`config.mk`:
```
export PLATFORM = ihp-sg13g2
export DESIGN_NAME = fetch_queue_stage
export DESIGN_NICKNAME = d
export VERILOG_FILES = /design/src/rtl/fetch_queue_stage.sv
export SDC_FILE = /design/constraint.sdc
export NUM_CORES = 1
export LEC_CHECK = 0
export ABC_AREA = 1
export BUFFER_PORTS_ARGS = -buffer_cell sg13g2_buf_2
export CORE_ASPECT_RATIO = 1.5
export CORE_UTILIZATION = 40
export CTS_CLUSTER_DIAMETER = 100
export CTS_CLUSTER_SIZE = 4
export DETAILED_ROUTE_END_ITERATION = 16
export GPL_TIMING_DRIVEN = 1
export RECOVER_POWER = 50
export SYNTH_ARGS = -nofsm -noshare
export SYNTH_HDL_FRONTEND = slang
export SYNTH_SLANG_ARGS = --single-unit
```
`constraint.sdc`:
```
create_clock -name clk -period 3.2 [get_ports clk]
set_clock_uncertainty 0.2 [all_clocks]
set_input_delay 0 -clock clk [delete_from_list [all_inputs] [get_ports clk]]
set_output_delay 0 -clock clk [all_outputs]
set_load 0.01 [all_outputs]
```
`src/rtl/fetch_queue_stage.sv`:
```
// fetch_queue_stage: instruction-fetch stage in front of decode.
// Owns the fetch PC, issues one word fetch at a time over a req/ack handshake,
// queues returned instructions with their PC and PC+4, and hands them to decode
// over valid/ready. A redirect from execute flushes the queue and restarts fetch.
// Optional build macro FETCH_PERF_EN adds stall/flush performance counters.
module fetch_queue_stage #(
    parameter int PC_W  = 9,
    parameter int INS_W = 32,
    parameter int DEPTH = 4
) (
    input  logic             clk,
    input  logic             reset,
    output logic             imem_req,
    output logic [PC_W-1:0]  imem_addr,
    input  logic             imem_ack,
    input  logic [INS_W-1:0] imem_rdata,
    input  logic             redirect,
    input  logic [PC_W-1:0]  redirect_pc,
    output logic             id_valid,
    input  logic             id_ready,
    output logic [INS_W-1:0] id_instr,
    output logic [PC_W-1:0]  id_pc,
    output logic [PC_W-1:0]  id_pc4
`ifdef FETCH_PERF_EN
    ,
    output logic [31:0]      perf_stall_cnt,
    output logic [31:0]      perf_flush_cnt
`endif
);

    localparam int PTR_W = (DEPTH > 1) ? $clog2(DEPTH) : 1;
    localparam int CNT_W = PTR_W + 1;
    localparam logic [CNT_W-1:0] DEPTH_C  = CNT_W'(DEPTH);
    localparam logic [CNT_W-1:0] CNT_ZERO = {CNT_W{1'b0}};
    localparam logic [PTR_W-1:0] PTR_ZERO = {PTR_W{1'b0}};
    localparam logic [PC_W-1:0]  PC_ZERO  = {PC_W{1'b0}};
    localparam logic [PC_W-1:0]  PC_STEP  = {{(PC_W-3){1'b0}}, 3'b100};

    typedef enum logic [1:0] {
        ST_IDLE = 2'd0,
        ST_REQ  = 2'd1,
        ST_DROP = 2'd2
    } state_t;

    // Fetch control state
    state_t           state_r;
    logic             req_r;
    logic [PC_W-1:0]  req_addr_r;
    logic [PC_W-1:0]  fetch_pc_r;

    // Queue storage and bookkeeping
    logic [INS_W-1:0] instr_q_r [DEPTH];
    logic [PC_W-1:0]  pc_q_r    [DEPTH];
    logic [PC_W-1:0]  pc4_q_r   [DEPTH];
    logic [PTR_W-1:0] wr_ptr_r;
    logic [PTR_W-1:0] rd_ptr_r;
    logic [CNT_W-1:0] count_r;

    // Registered head presented to decode
    logic             valid_r;
    logic [INS_W-1:0] head_instr_r;
    logic [PC_W-1:0]  head_pc_r;
    logic [PC_W-1:0]  head_pc4_r;

    // Combinational helpers
    logic             pop_s;
    logic             push_s;
    logic             issue_s;
    logic [PC_W-1:0]  redirect_tgt_s;
    logic [PC_W-1:0]  fetch_pc4_s;
    logic [CNT_W-1:0] count_after_pop_s;
    logic [CNT_W-1:0] count_next_s;
    logic [PTR_W-1:0] rd_ptr_pop_s;
    logic             valid_nxt_s;
    logic             head_load_s;
    logic [INS_W-1:0] head_instr_nxt_s;
    logic [PC_W-1:0]  head_pc_nxt_s;
    logic [PC_W-1:0]  head_pc4_nxt_s;

    // Handshake decode, occupancy bookkeeping and issue gating
    always_comb begin
        pop_s             = valid_r & id_ready;
        push_s            = (state_r == ST_REQ) & imem_ack & ~redirect;
        redirect_tgt_s    = {redirect_pc[PC_W-1:2], 2'b00};
        fetch_pc4_s       = req_addr_r + PC_STEP;
        count_after_pop_s = count_r - CNT_W'(pop_s);
        rd_ptr_pop_s      = rd_ptr_r + PTR_W'(pop_s);
        // An entry leaving this cycle frees room for the fetch being issued now
        issue_s           = (state_r == ST_IDLE) & ~redirect & (count_after_pop_s < DEPTH_C);
        if (redirect) begin
            count_next_s = CNT_ZERO;
        end else begin
            count_next_s = count_after_pop_s + CNT_W'(push_s);
        end
    end

    // Next head selection: a push into an empty (after pop) queue bypasses storage
    always_comb begin
        valid_nxt_s      = 1'b0;
        head_load_s      = 1'b0;
        head_instr_nxt_s = head_instr_r;
        head_pc_nxt_s    = head_pc_r;
        head_pc4_nxt_s   = head_pc4_r;
        if (redirect) begin
            valid_nxt_s = 1'b0;
            head_load_s = 1'b0;
        end else if (count_next_s == CNT_ZERO) begin
            valid_nxt_s = 1'b0;
            head_load_s = 1'b0;
        end else begin
            valid_nxt_s = 1'b1;
            head_load_s = 1'b1;
        end
        if (count_after_pop_s == CNT_ZERO) begin
            head_instr_nxt_s = imem_rdata;
            head_pc_nxt_s    = req_addr_r;
            head_pc4_nxt_s   = fetch_pc4_s;
        end else begin
            head_instr_nxt_s = instr_q_r[rd_ptr_pop_s];
            head_pc_nxt_s    = pc_q_r[rd_ptr_pop_s];
            head_pc4_nxt_s   = pc4_q_r[rd_ptr_pop_s];
        end
    end

    // Fetch FSM: one outstanding request, redirect wins, DROP swallows a stale ack
    always_ff @(posedge clk) begin
        if (reset) begin
            state_r    <= ST_IDLE;
            req_r      <= 1'b0;
            req_addr_r <= PC_ZERO;
            fetch_pc_r <= PC_ZERO;
        end else begin
            case (state_r)
                ST_IDLE: begin
                    if (redirect) begin
                        fetch_pc_r <= redirect_tgt_s;
                    end else if (issue_s) begin
                        req_r      <= 1'b1;
                        req_addr_r <= fetch_pc_r;
                        state_r    <= ST_REQ;
                    end else begin
                        req_r      <= 1'b0;
                    end
                end
                ST_REQ: begin
                    if (redirect) begin
                        fetch_pc_r <= redirect_tgt_s;
                        if (imem_ack) begin
                            req_r   <= 1'b0;
                            state_r <= ST_IDLE;
                        end else begin
                            state_r <= ST_DROP;
                        end
                    end else if (imem_ack) begin
                        fetch_pc_r <= fetch_pc4_s;
                        req_r      <= 1'b0;
                        state_r    <= ST_IDLE;
                    end else begin
                        req_r      <= 1'b1;
                    end
                end
                ST_DROP: begin
                    if (redirect) begin
                        fetch_pc_r <= redirect_tgt_s;
                    end else begin
                        fetch_pc_r <= fetch_pc_r;
                    end
                    if (imem_ack) begin
                        req_r   <= 1'b0;
                        state_r <= ST_IDLE;
                    end else begin
                        req_r   <= 1'b1;
                    end
                end
                default: begin
                    req_r   <= 1'b0;
                    state_r <= ST_IDLE;
                end
            endcase
        end
    end

    // Queue storage write; contents need no reset because pointers gate visibility
    always_ff @(posedge clk) begin
        if (push_s) begin
            instr_q_r[wr_ptr_r] <= imem_rdata;
            pc_q_r[wr_ptr_r]    <= req_addr_r;
            pc4_q_r[wr_ptr_r]   <= fetch_pc4_s;
        end
    end

    // Queue pointers and occupancy; a redirect empties the queue
    always_ff @(posedge clk) begin
        if (reset) begin
            wr_ptr_r <= PTR_ZERO;
            rd_ptr_r <= PTR_ZERO;
            count_r  <= CNT_ZERO;
        end else if (redirect) begin
            wr_ptr_r <= PTR_ZERO;
            rd_ptr_r <= PTR_ZERO;
            count_r  <= CNT_ZERO;
        end else begin
            wr_ptr_r <= wr_ptr_r + PTR_W'(push_s);
            rd_ptr_r <= rd_ptr_pop_s;
            count_r  <= count_next_s;
        end
    end

    // Registered head outputs; the head data holds when the queue goes empty
    always_ff @(posedge clk) begin
        if (reset) begin
            valid_r      <= 1'b0;
            head_instr_r <= {INS_W{1'b0}};
            head_pc_r    <= PC_ZERO;
            head_pc4_r   <= PC_ZERO;
        end else begin
            valid_r <= valid_nxt_s;
            if (head_load_s) begin
                head_instr_r <= head_instr_nxt_s;
                head_pc_r    <= head_pc_nxt_s;
                head_pc4_r   <= head_pc4_nxt_s;
            end
        end
    end

`ifdef FETCH_PERF_EN
    localparam logic [31:0] PERF_MAX = 32'hFFFF_FFFF;
    logic [31:0] stall_cnt_r;
    logic [31:0] flush_cnt_r;

    // Saturating counters: decode starved of work, and redirects taken
    always_ff @(posedge clk) begin
        if (reset) begin
            stall_cnt_r <= 32'd0;
            flush_cnt_r <= 32'd0;
        end else begin
            if (id_ready && !valid_r && (stall_cnt_r != PERF_MAX)) begin
                stall_cnt_r <= stall_cnt_r + 32'd1;
            end
            if (redirect && (flush_cnt_r != PERF_MAX)) begin
                flush_cnt_r <= flush_cnt_r + 32'd1;
            end
        end
    end

    assign perf_stall_cnt = stall_cnt_r;
    assign perf_flush_cnt = flush_cnt_r;
`endif

    assign imem_req  = req_r;
    assign imem_addr = req_addr_r;
    assign id_valid  = valid_r;
    assign id_instr  = head_instr_r;
    assign id_pc     = head_pc_r;
    assign id_pc4    = head_pc4_r;

endmodule

```
==> flow_metrics.env, run 1 <==
export IMPL_antenna_found_initial=0
export IMPL_path_clk_slew_ps=20
export IMPL_required_ps=3190
export IMPL_power_total_mw=11.55
export IMPL_gr_total_overflow=0
export IMPL_drv_fanout=1
export IMPL_hold_viol=0
export IMPL_via_per_inst=5.111
export IMPL_drtAntennaViolNets=0
export IMPL_fp_coreArea_sq_um=62900
export IMPL_grt_pass1_wl_microns=79620
export IMPL_fin_util=0.5274
export IMPL_max_slew_margin_rel=0.7652
export IMPL_violations="fanout limit"
export IMPL_placed_cell_area_sq_um=28170
export IMPL_cp_max_fo=8
export IMPL_start_util=0.4040
export IMPL_wl_per_cell_microns=20.90
export IMPL_end_kind="register"
export IMPL_htreeDepth=4
export IMPL_syn_cell_area_sq_um=25410
export IMPL_worst_slew_pin_transition_ps=588.8
export IMPL_max_freq_mhz=397.6
export IMPL_yosys_warnings=1
export IMPL_dieArea_sq_um=82770
export IMPL_drt_initial_drc_count=682
export IMPL_synth_cell_type_count=28
export IMPL_final_cell_area_sq_um=33180
export IMPL_post_route_period_util=0.7860
export IMPL_via_count=12199
export IMPL_wl_microns=49890
export IMPL_syn2layout_area_growth_pct=30.54
export IMPL_avgSynthCellArea_sq_um=13.80
export IMPL_grt_use_total=0.08136
export IMPL_nWellTaps=0
export IMPL_grt_max_degree=17
export IMPL_cts_made_buffers=85
export IMPL_dp_hpwl_microns=37310
export IMPL_antenna_cells=0
export IMPL_crit_arrival_ps=2510
export IMPL_cts_setup_buffers=0
export IMPL_rows=81
export IMPL_grt_pass1_vias=12302
export IMPL_portBuffers=104
export IMPL_fp_dieW_microns=240.8
export IMPL_critPathLaunchType="register"
export IMPL_syn_inst=1842
export IMPL_cts_buffer_depth=3
export IMPL_grt_setup_unrepaired="false"
export IMPL_cts_root_buf="buf_16"
export IMPL_min_period_ps=2515
export IMPL_drc=0
export IMPL_gp_congestion=0.4857
export IMPL_ys_ff_latch=269
export IMPL_synth_seq_area_share=0.5185
export IMPL_die_h_microns=343.7
export IMPL_cts_resized_gates=0
export IMPL_timing_setup_critical_path_class="register to register"
export IMPL_hold_buffers=45
export IMPL_cts_tree="built"
export IMPL_drive_gt1_frac=0.06912
export IMPL_cts_sinks=269
export IMPL_outcome="finished, violations left"
export IMPL_ir_worst_vdd_v=0.006456
export IMPL_fin_setup_tns_ps=0
export IMPL_first_pass_iters=5
export IMPL_clk_latency_ps=310
export IMPL_slew_viol_final=0
export IMPL_nets=2421
export IMPL_p_leak_nw=2060
export IMPL_timing_hold_ws_ps=64.51
export IMPL_final_setup_viol_count=0
export IMPL_io_pins=107
export IMPL_pwr_density_cell_nw_per_um2=348.2
export IMPL_cap_violations=0
export IMPL_hold_path_class="input pin to register"
[cell type report]
type                            count  area [sq um]
Timing Repair Buffer              302          2678
Multi-Input combinational cell   1181          9498
Clock inverter                      2         12.70
Tie cell                          269          1952
Clock buffer                       97          4400
Fill cell                        3659         29730
Inverter                          267          1457
Sequential cell                   269         13180
[cells by family (layout without fill, tap and decap cells)]
group	Yosys count	after routing	share of synthesized area
AND/OR/NAND/NOR	929	929	0.2819
other	1	269	0.0002856
buffers and inverters	391	668	0.1064
AO/OA/AOI/OAI	243	243	0.08767
XOR/XNOR	9	9	0.005140
flip-flops	269	269	0.5185
[cell usage in the layout, fill, tap and decap left out]
master	instances
nor3_1	4
nand3_1	152
nand2b_1	5
tiehi	269
buf_16	97
buf_1	214
and3_1	2
o21ai_1	204
nor2b_1	3
xor2_1	2
and2_1	1
inv_1	266
dlygate4sd3_1	45
nor2_2	21
nor2_1	103
nand2_1	636
inv_2	3
nor2b_2	1
a21o_1	4
dfrbpq_1	269
a21oi_1	32
nand3b_1	1
a221oi_1	1
xnor2_1	7
a22oi_1	2
buf_2	43
[metal layers]
| metal | vias to the layer above | routed length, microns | track usage | share of wire |
|---|---|---|---|---|
| Metal4 | 2 | 1641 | 0.002160 | 0.033 |
| Metal2 | 5251 | 28630 | 0.2168 | 0.57 |
| Metal1 | 6690 | - | - | - |
| Metal3 | 256 | 19600 | 0.1172 | 0.39 |
| Metal5 | - | 21 | 0 | 0.00042 |
[metrics by stage]
step	setup slack, ps	std cells
4_1_cts	739.2	2387
2_1_floorplan	1719	2110
5_1_grt	439.7	2387
3_5_place_dp	758.7	2243
3_3_place_gp	802.6	2243
6_report	684.7	2387
[sequential cells by signal, summed over array words and instances, names as in the netlist]
| name | count |
|---|---|
| wr_ptr_r | 2 |
| fetch_pc_r | 9 |
| id_valid | 1 |
| state_r | 2 |
| rd_ptr_r | 2 |
| pc_q_r | 30 |
| id_instr | 32 |
| id_pc | 9 |
| pc4_q_r | 34 |
| imem_req | 1 |
| imem_addr | 9 |
| instr_q_r | 128 |
| id_pc4 | 7 |
| count_r | 3 |
[worst paths after layout]
kind,depth (start not counted),slack (ps),startpoint,end
setup / recovery,10,680,id_valid,id_instr[21]
setup reg to reg,10,680,id_valid,id_instr[21]
hold reg to reg,2,100,instr_q_r[1][14],instr_q_r[1][14]
hold / removal,4,60,imem_rdata[22],instr_q_r[3][22]
[synthesized netlist by cell type, drive strengths merged]
master	n	area, sq um
a21o	4	50.80
xor2	2	29.03
nand3b	1	12.70
nor2	124	990.7
a22oi	2	21.70
and2	1	9.072
o21ai	204	1851
nor2b	4	43.55
nand3	152	1379
nand2b	5	45.36
xnor2	7	101.6
and3	2	25.40
tiehi	1	7.258
nor3	4	36.29
nand2	636	4623
buf	124	1246
a221oi	1	14.52
a21oi	32	290.3
inv	267	1459
dfrbpq	269	13180
[worst max-delay path, cell delays in order (launching register included)]
cell and delay, ps:
dfrbpq_1 220, nand2_1 120, nor2b_1 140, xnor2_1 130, nand2_1 90, o21ai_1 450, nor2b_2 390, buf_1 270
buf_1 230, nor2_1 90, nor2_1 60
[report_power, final]
group / internal, mW / total (mW) / switching [mW]
clock: 4.38 / 5.87 / 1.48
sequential: 4.75 / 4.83 / 0.0792
combinational: 0.339 / 0.857 / 0.518
Note: power is estimated with default switching activity, not from simulation.
==> run 2, diff against run 1 <==
clock period = 2.4 ns   (was 3.2 ns; I/O delays follow)
==> flow_metrics.env, run 2 (same netlist as run 1, synthesis figures left out) <==
export IMPL_dp_hpwl_microns=37670
export IMPL_metal3_usage=0.1178
export IMPL_rows=81
export IMPL_post_route_period_util=0.9025
export IMPL_regMostFlops="instr_q_r"
export IMPL_grt_pass1_wl_microns=79600
export IMPL_timing_setup_critical_path_class="register to register"
export IMPL_crit_top_cell="nor2_1"
export IMPL_timing_hold_ws_ps=59.52
export IMPL_busiest_layer="Metal2"
export IMPL_max_slew_margin_rel=0.8292
export IMPL_cts_sinks=269
export IMPL_final_setup_viol_count=0
export IMPL_cts_resized_gates=0
export IMPL_clk_latency_ps=320
export IMPL_cp_slowest_stage_delay_ps=410
export IMPL_max_freq_mhz=461.7
export IMPL_wl_microns=50380
export IMPL_start_util=0.4040
export IMPL_groute_layer_metal4_usage=0.001317
export IMPL_antenna_found_initial=0
export IMPL_cts_setup_buffers=0
export IMPL_drive_gt1_frac=0.07625
export IMPL_cp_max_fo=8
export IMPL_syn2layout_area_growth_pct=31.28
export IMPL_nets=2434
export IMPL_via_count=12345
export IMPL_grt_use_total=0.08180
export IMPL_worst_slew_pin_transition_ps=428.3
export IMPL_die_h_microns=343.7
export IMPL_dieArea_sq_um=82770
export IMPL_regArea_sq_um=13180
export IMPL_grt_pass1_vias=12396
export IMPL_antenna_cells=0
export IMPL_hold_viol=0
export IMPL_drc=0
export IMPL_violations="fanout limit"
export IMPL_path_clk_slew_ps=20
export IMPL_cts_made_buffers=85
export IMPL_io_pins=107
export IMPL_cts_buffer_depth=3
export IMPL_nWellTaps=0
export IMPL_fillerInstances=3610
export IMPL_end_kind="register"
export IMPL_min_period_ps=2166
export IMPL_cp_cell_sequence="inv_1 > nor2_1 > nand2_1 > nor2_1 > nand2_1 > nand2_1 > o21ai_1 > nor2b_2 > buf_2 > buf_4 > nor2_1 > nor2_1"
export IMPL_drt_initial_drc_count=713
export IMPL_crit_arrival_ps=2150
export IMPL_drv_fanout=1
export IMPL_required_ps=2380
export IMPL_multi_input_area_sq_um=9509
export IMPL_grt_use_metal2=0.2188
export IMPL_ir_worst_vdd_v=0.008283
export IMPL_critPathLaunchType="register"
export IMPL_pwr_density_cell_nw_per_um2=462.2
export IMPL_largest_register_ffs=128
export IMPL_fin_util=0.5304
export IMPL_cp_slowest_cell="nor2b_2"
export IMPL_grt_setup_unrepaired="false"
export IMPL_via_per_inst=5.144
export IMPL_layout_common_cells="nand2_1 (634), dfrbpq_1 (269), tiehi (269), inv_1 (266), buf_1 (211)"
export IMPL_wl_per_cell_microns=20.99
export IMPL_cts_root_buf="buf_16"
export IMPL_outcome="finished, violations left"
export IMPL_gp_congestion=0.4875
export IMPL_fp_coreArea_sq_um=62900
export IMPL_final_common_cell="nand2_1"
export IMPL_slew_viol_final=0
export IMPL_p_leak_nw=2059
export IMPL_portBuffers=104
export IMPL_htreeDepth=4
export IMPL_first_pass_iters=5
export IMPL_fp_dieW_microns=240.8
export IMPL_cts_tree="built"
export IMPL_drtAntennaViolNets=0
export IMPL_fin_setup_tns_ps=0
export IMPL_grt_max_degree=17
export IMPL_cap_violations=0
export IMPL_hold_path_class="input pin to register"
export IMPL_gr_total_overflow=0
-- run 2: cell count changes in the layout (fill, tap and decap cells not counted), sizes merged --
cell         delta
buf            +12
dlygate4sd3     +1
-- run 2: layout make-up --
type | instances | share of cell area
Multi-Input combinational cell | 1181 | 0.2850
Sequential cell | 269 | 0.3950
Timing Repair Buffer | 315 | 0.08554
Clock buffer | 97 | 0.1319
Tie cell | 269 | 0.05852
Inverter | 267 | 0.04367
Clock inverter | 2 | 0.0003807
-- run 2: worst max-delay path, delay by kind of cell, from the launching register on --
| kind | cells | cell delay [ps] |
|---|---|---|
| simple gates | 8 | 880 |
| compound gates | 1 | 330 |
| buf+inv | 3 | 420 |
| flops | 1 | 180 |
-- run 2: path summary, 6_finish.rpt --
path / start / to / slack, ps / cells after the start
setup reg to reg: state_r[0] / id_instr[30] / 230 / 12
setup / recovery: state_r[0] / id_instr[30] / 230 / 12
hold reg to reg: pc_q_r[3][2] / pc_q_r[3][2] / 90 / 2
hold / removal: imem_rdata[22] / instr_q_r[1][22] / 60 / 4
-- run 2: power by group --
part,internal (mW),switching [mW]
combinational,0.460,0.698
clock,5.84,1.99
sequential,6.33,0.0999
-- run 2: layer usage --
| metal | wire [microns] | part of all wire | up-vias |
|---|---|---|---|
| Metal1 | - | - | 6714 |
| Metal2 | 28220 | 0.56 | 5307 |
| Metal3 | 19990 | 0.40 | 317 |
| Metal4 | 2112 | 0.042 | 7 |
| Metal5 | 49 | 0.00097 | - |
-- run 2: timing repair --
item | in CTS | in global routing
endpoints found under the setup margin | 0 | 0
hold buffers | 46 | 0
endpoints found under the hold margin | 194 | 0
-- run 2: metrics by stage --
stage	power [mW]	worst slack (ps)	instances	area, sq um
floorplan	7.265	919.1	2110	27360
global placement	7.568	261.0	2255	28340
detailed placement	7.596	235.9	2255	28340
CTS	15.50	215.2	2400	33510
global route	15.89	39.73	2400	33360
finish	15.42	233.9	2400	33360
==> run 3, diff against run 2 <==
CORE_ASPECT_RATIO = 0.9   (was 1.5)
==> flow_metrics.env, run 3 (same netlist as run 1, synthesis figures left out) <==
export IMPL_post_place_cells=2259
export IMPL_via_count=12408
export IMPL_antenna_found_initial=0
export IMPL_grt_max_degree=17
export IMPL_final_common_cell="nand2_1"
export IMPL_cts_resized_gates=0
export IMPL_ir_worst_vdd_v=0.01355
export IMPL_min_period_ps=2095
export IMPL_syn2layout_area_growth_pct=34.63
export IMPL_multi_input_area_sq_um=9513
export IMPL_max_slew_margin_rel=0.8349
export IMPL_reg2reg_to="id_instr[27]"
export IMPL_critPathLaunchType="register"
export IMPL_start_util=0.4093
export IMPL_dieArea_sq_um=82430
export IMPL_rows=62
export IMPL_grt_pass1_wl_microns=82430
export IMPL_fillerInstances=3500
export IMPL_regArea_sq_um=13180
export IMPL_wl_microns=51920
export IMPL_drive_gt1_frac=0.07746
export IMPL_via_per_inst=5.058
export IMPL_portBuffers=104
export IMPL_path_clk_slew_ps=20
export IMPL_cp_max_fo=8
export IMPL_first_pass_iters=5
export IMPL_grt_use_total=0.08284
export IMPL_grt_setup_unrepaired="false"
export IMPL_p_leak_nw=1972
export IMPL_outcome="finished, violations left"
export IMPL_hold_path_class="input pin to register"
export IMPL_io_pins=107
export IMPL_fp_dieW_microns=300.7
export IMPL_fin_cells=2453
export IMPL_max_freq_mhz=477.4
export IMPL_layout_common_cells="nand2_1 (635), dfrbpq_1 (269), tiehi (269), inv_1 (265), buf_1 (212)"
export IMPL_die_h_microns=274.1
export IMPL_reg2regPathDepth=13
export IMPL_gr_total_overflow=0
export IMPL_violations="fanout limit"
export IMPL_fp_coreArea_sq_um=62100
export IMPL_gp_congestion=0.4829
export IMPL_htreeDepth=4
export IMPL_nWellTaps=0
export IMPL_drtAntennaViolNets=0
export IMPL_cts_tree="built"
export IMPL_slew_viol_final=0
export IMPL_timing_rr_start="state_r[0]"
export IMPL_cts_buffer_depth=3
export IMPL_regMostFlops="instr_q_r"
export IMPL_post_route_period_util=0.8728
export IMPL_timing_setup_critical_path_class="register to register"
export IMPL_fin_setup_tns_ps=0
export IMPL_cts_sinks=269
export IMPL_clk_latency_ps=390
export IMPL_cts_made_buffers=85
export IMPL_drt_initial_drc_count=546
export IMPL_pwr_density_cell_nw_per_um2=451.9
export IMPL_dp_hpwl_microns=37520
export IMPL_crit_start="state_r[0]"
export IMPL_hold_viol=0
export IMPL_final_setup_viol_count=0
export IMPL_worstSetupEndpoint="id_instr[27]"
export IMPL_antenna_cells=0
export IMPL_largest_register_ffs=128
export IMPL_end_kind="register"
export IMPL_drv_fanout=1
export IMPL_drc=0
export IMPL_required_ps=2470
export IMPL_crit_arrival_ps=2170
export IMPL_grt_pass1_vias=12588
export IMPL_rrSetupSlack_ps=310
export IMPL_nets=2487
export IMPL_cap_violations=0
export IMPL_worst_slew_pin_transition_ps=413.9
export IMPL_wl_per_cell_microns=21.17
export IMPL_cts_root_buf="buf_8"
[run 3: changes by cell type in the layout (fill, tap and decap cells not counted), moves of 2 or more]
cell	previous run	this run
buf_4	3	1
dlygate4sd3_1	46	93
nor2_2	21	24
buf_2	53	56
nor2_1	103	100
buf_8	2	7
[run 3: worst max-delay path, cell delays in order, from the launching register on]
cell	delay [ps]
dfrbpq_1	190
inv_2	40
nor2_1	150
nand3_1	250
nor2_2	120
a21oi_1	100
o21ai_1	80
buf_1	150
buf_2	150
buf_1	160
buf_1	190
nand3_1	120
nand2_1	50
nor2_1	40
[run 3: what timing repair did]
action	in CTS	in global routing
setup endpoints to repair	0	8
setup buffers	0	2
hold buffers	93	0
endpoints found under the hold margin	188	0
[run 3: power by group]
part | internal, mW | total, mW | switching, mW
Combinational | 0.507 | 1.23 | 0.721
Clock | 5.81 | 7.80 | 1.99
Sequential | 6.33 | 6.43 | 0.0995
[run 3: worst min path at each step]
stage	startpoint	endpoint	slack [ps]	depth (start not counted)
after detailed placement	reset	fetch_pc_r[0]	-9	2
final	imem_rdata[16]	instr_q_r[0][16]	10	4
after floorplan	imem_rdata[0]	instr_q_r[0][0]	-100	2
after global placement	reset	imem_req	-7	2
after global routing	imem_rdata[15]	instr_q_r[1][15]	10	4
after CTS	imem_rdata[16]	instr_q_r[2][16]	0.3	4
[run 3: cell type report]
class,count,share of cell area
Timing Repair Buffer,368,0.1088
Sequential cell,269,0.3852
Clock buffer,97,0.1280
Clock inverter,2,0.0003712
Tie cell,269,0.05706
Multi-Input combinational cell,1181,0.2780
Inverter,267,0.04264
[run 3: metal layers]
layer,GRT usage,vias to the layer above,wire (microns)
Metal1,-,6822,-
Metal2,0.2031,5337,28210
Metal3,0.1323,249,22140
Metal4,0.002134,0,1572
Metal5,0,-,0
[run 3: per-stage QoR]
step | power [mW] | setup slack (ps) | hold slack (ps) | area, sq um | utilization
after global routing | 15.95 | 106.2 | 13.51 | 34210 | 0.5510
after floorplan | 7.265 | 919.1 | -100.6 | 27360 | -
final | 15.46 | 305.3 | 12.72 | 34210 | 0.5510
after detailed placement | 7.606 | 121.7 | -8.600 | 28420 | 0.4577
after CTS | 15.55 | 98.25 | 0.2662 | 34330 | 0.5528
after global placement | 7.579 | 179.2 | -6.920 | 28420 | 0.4577
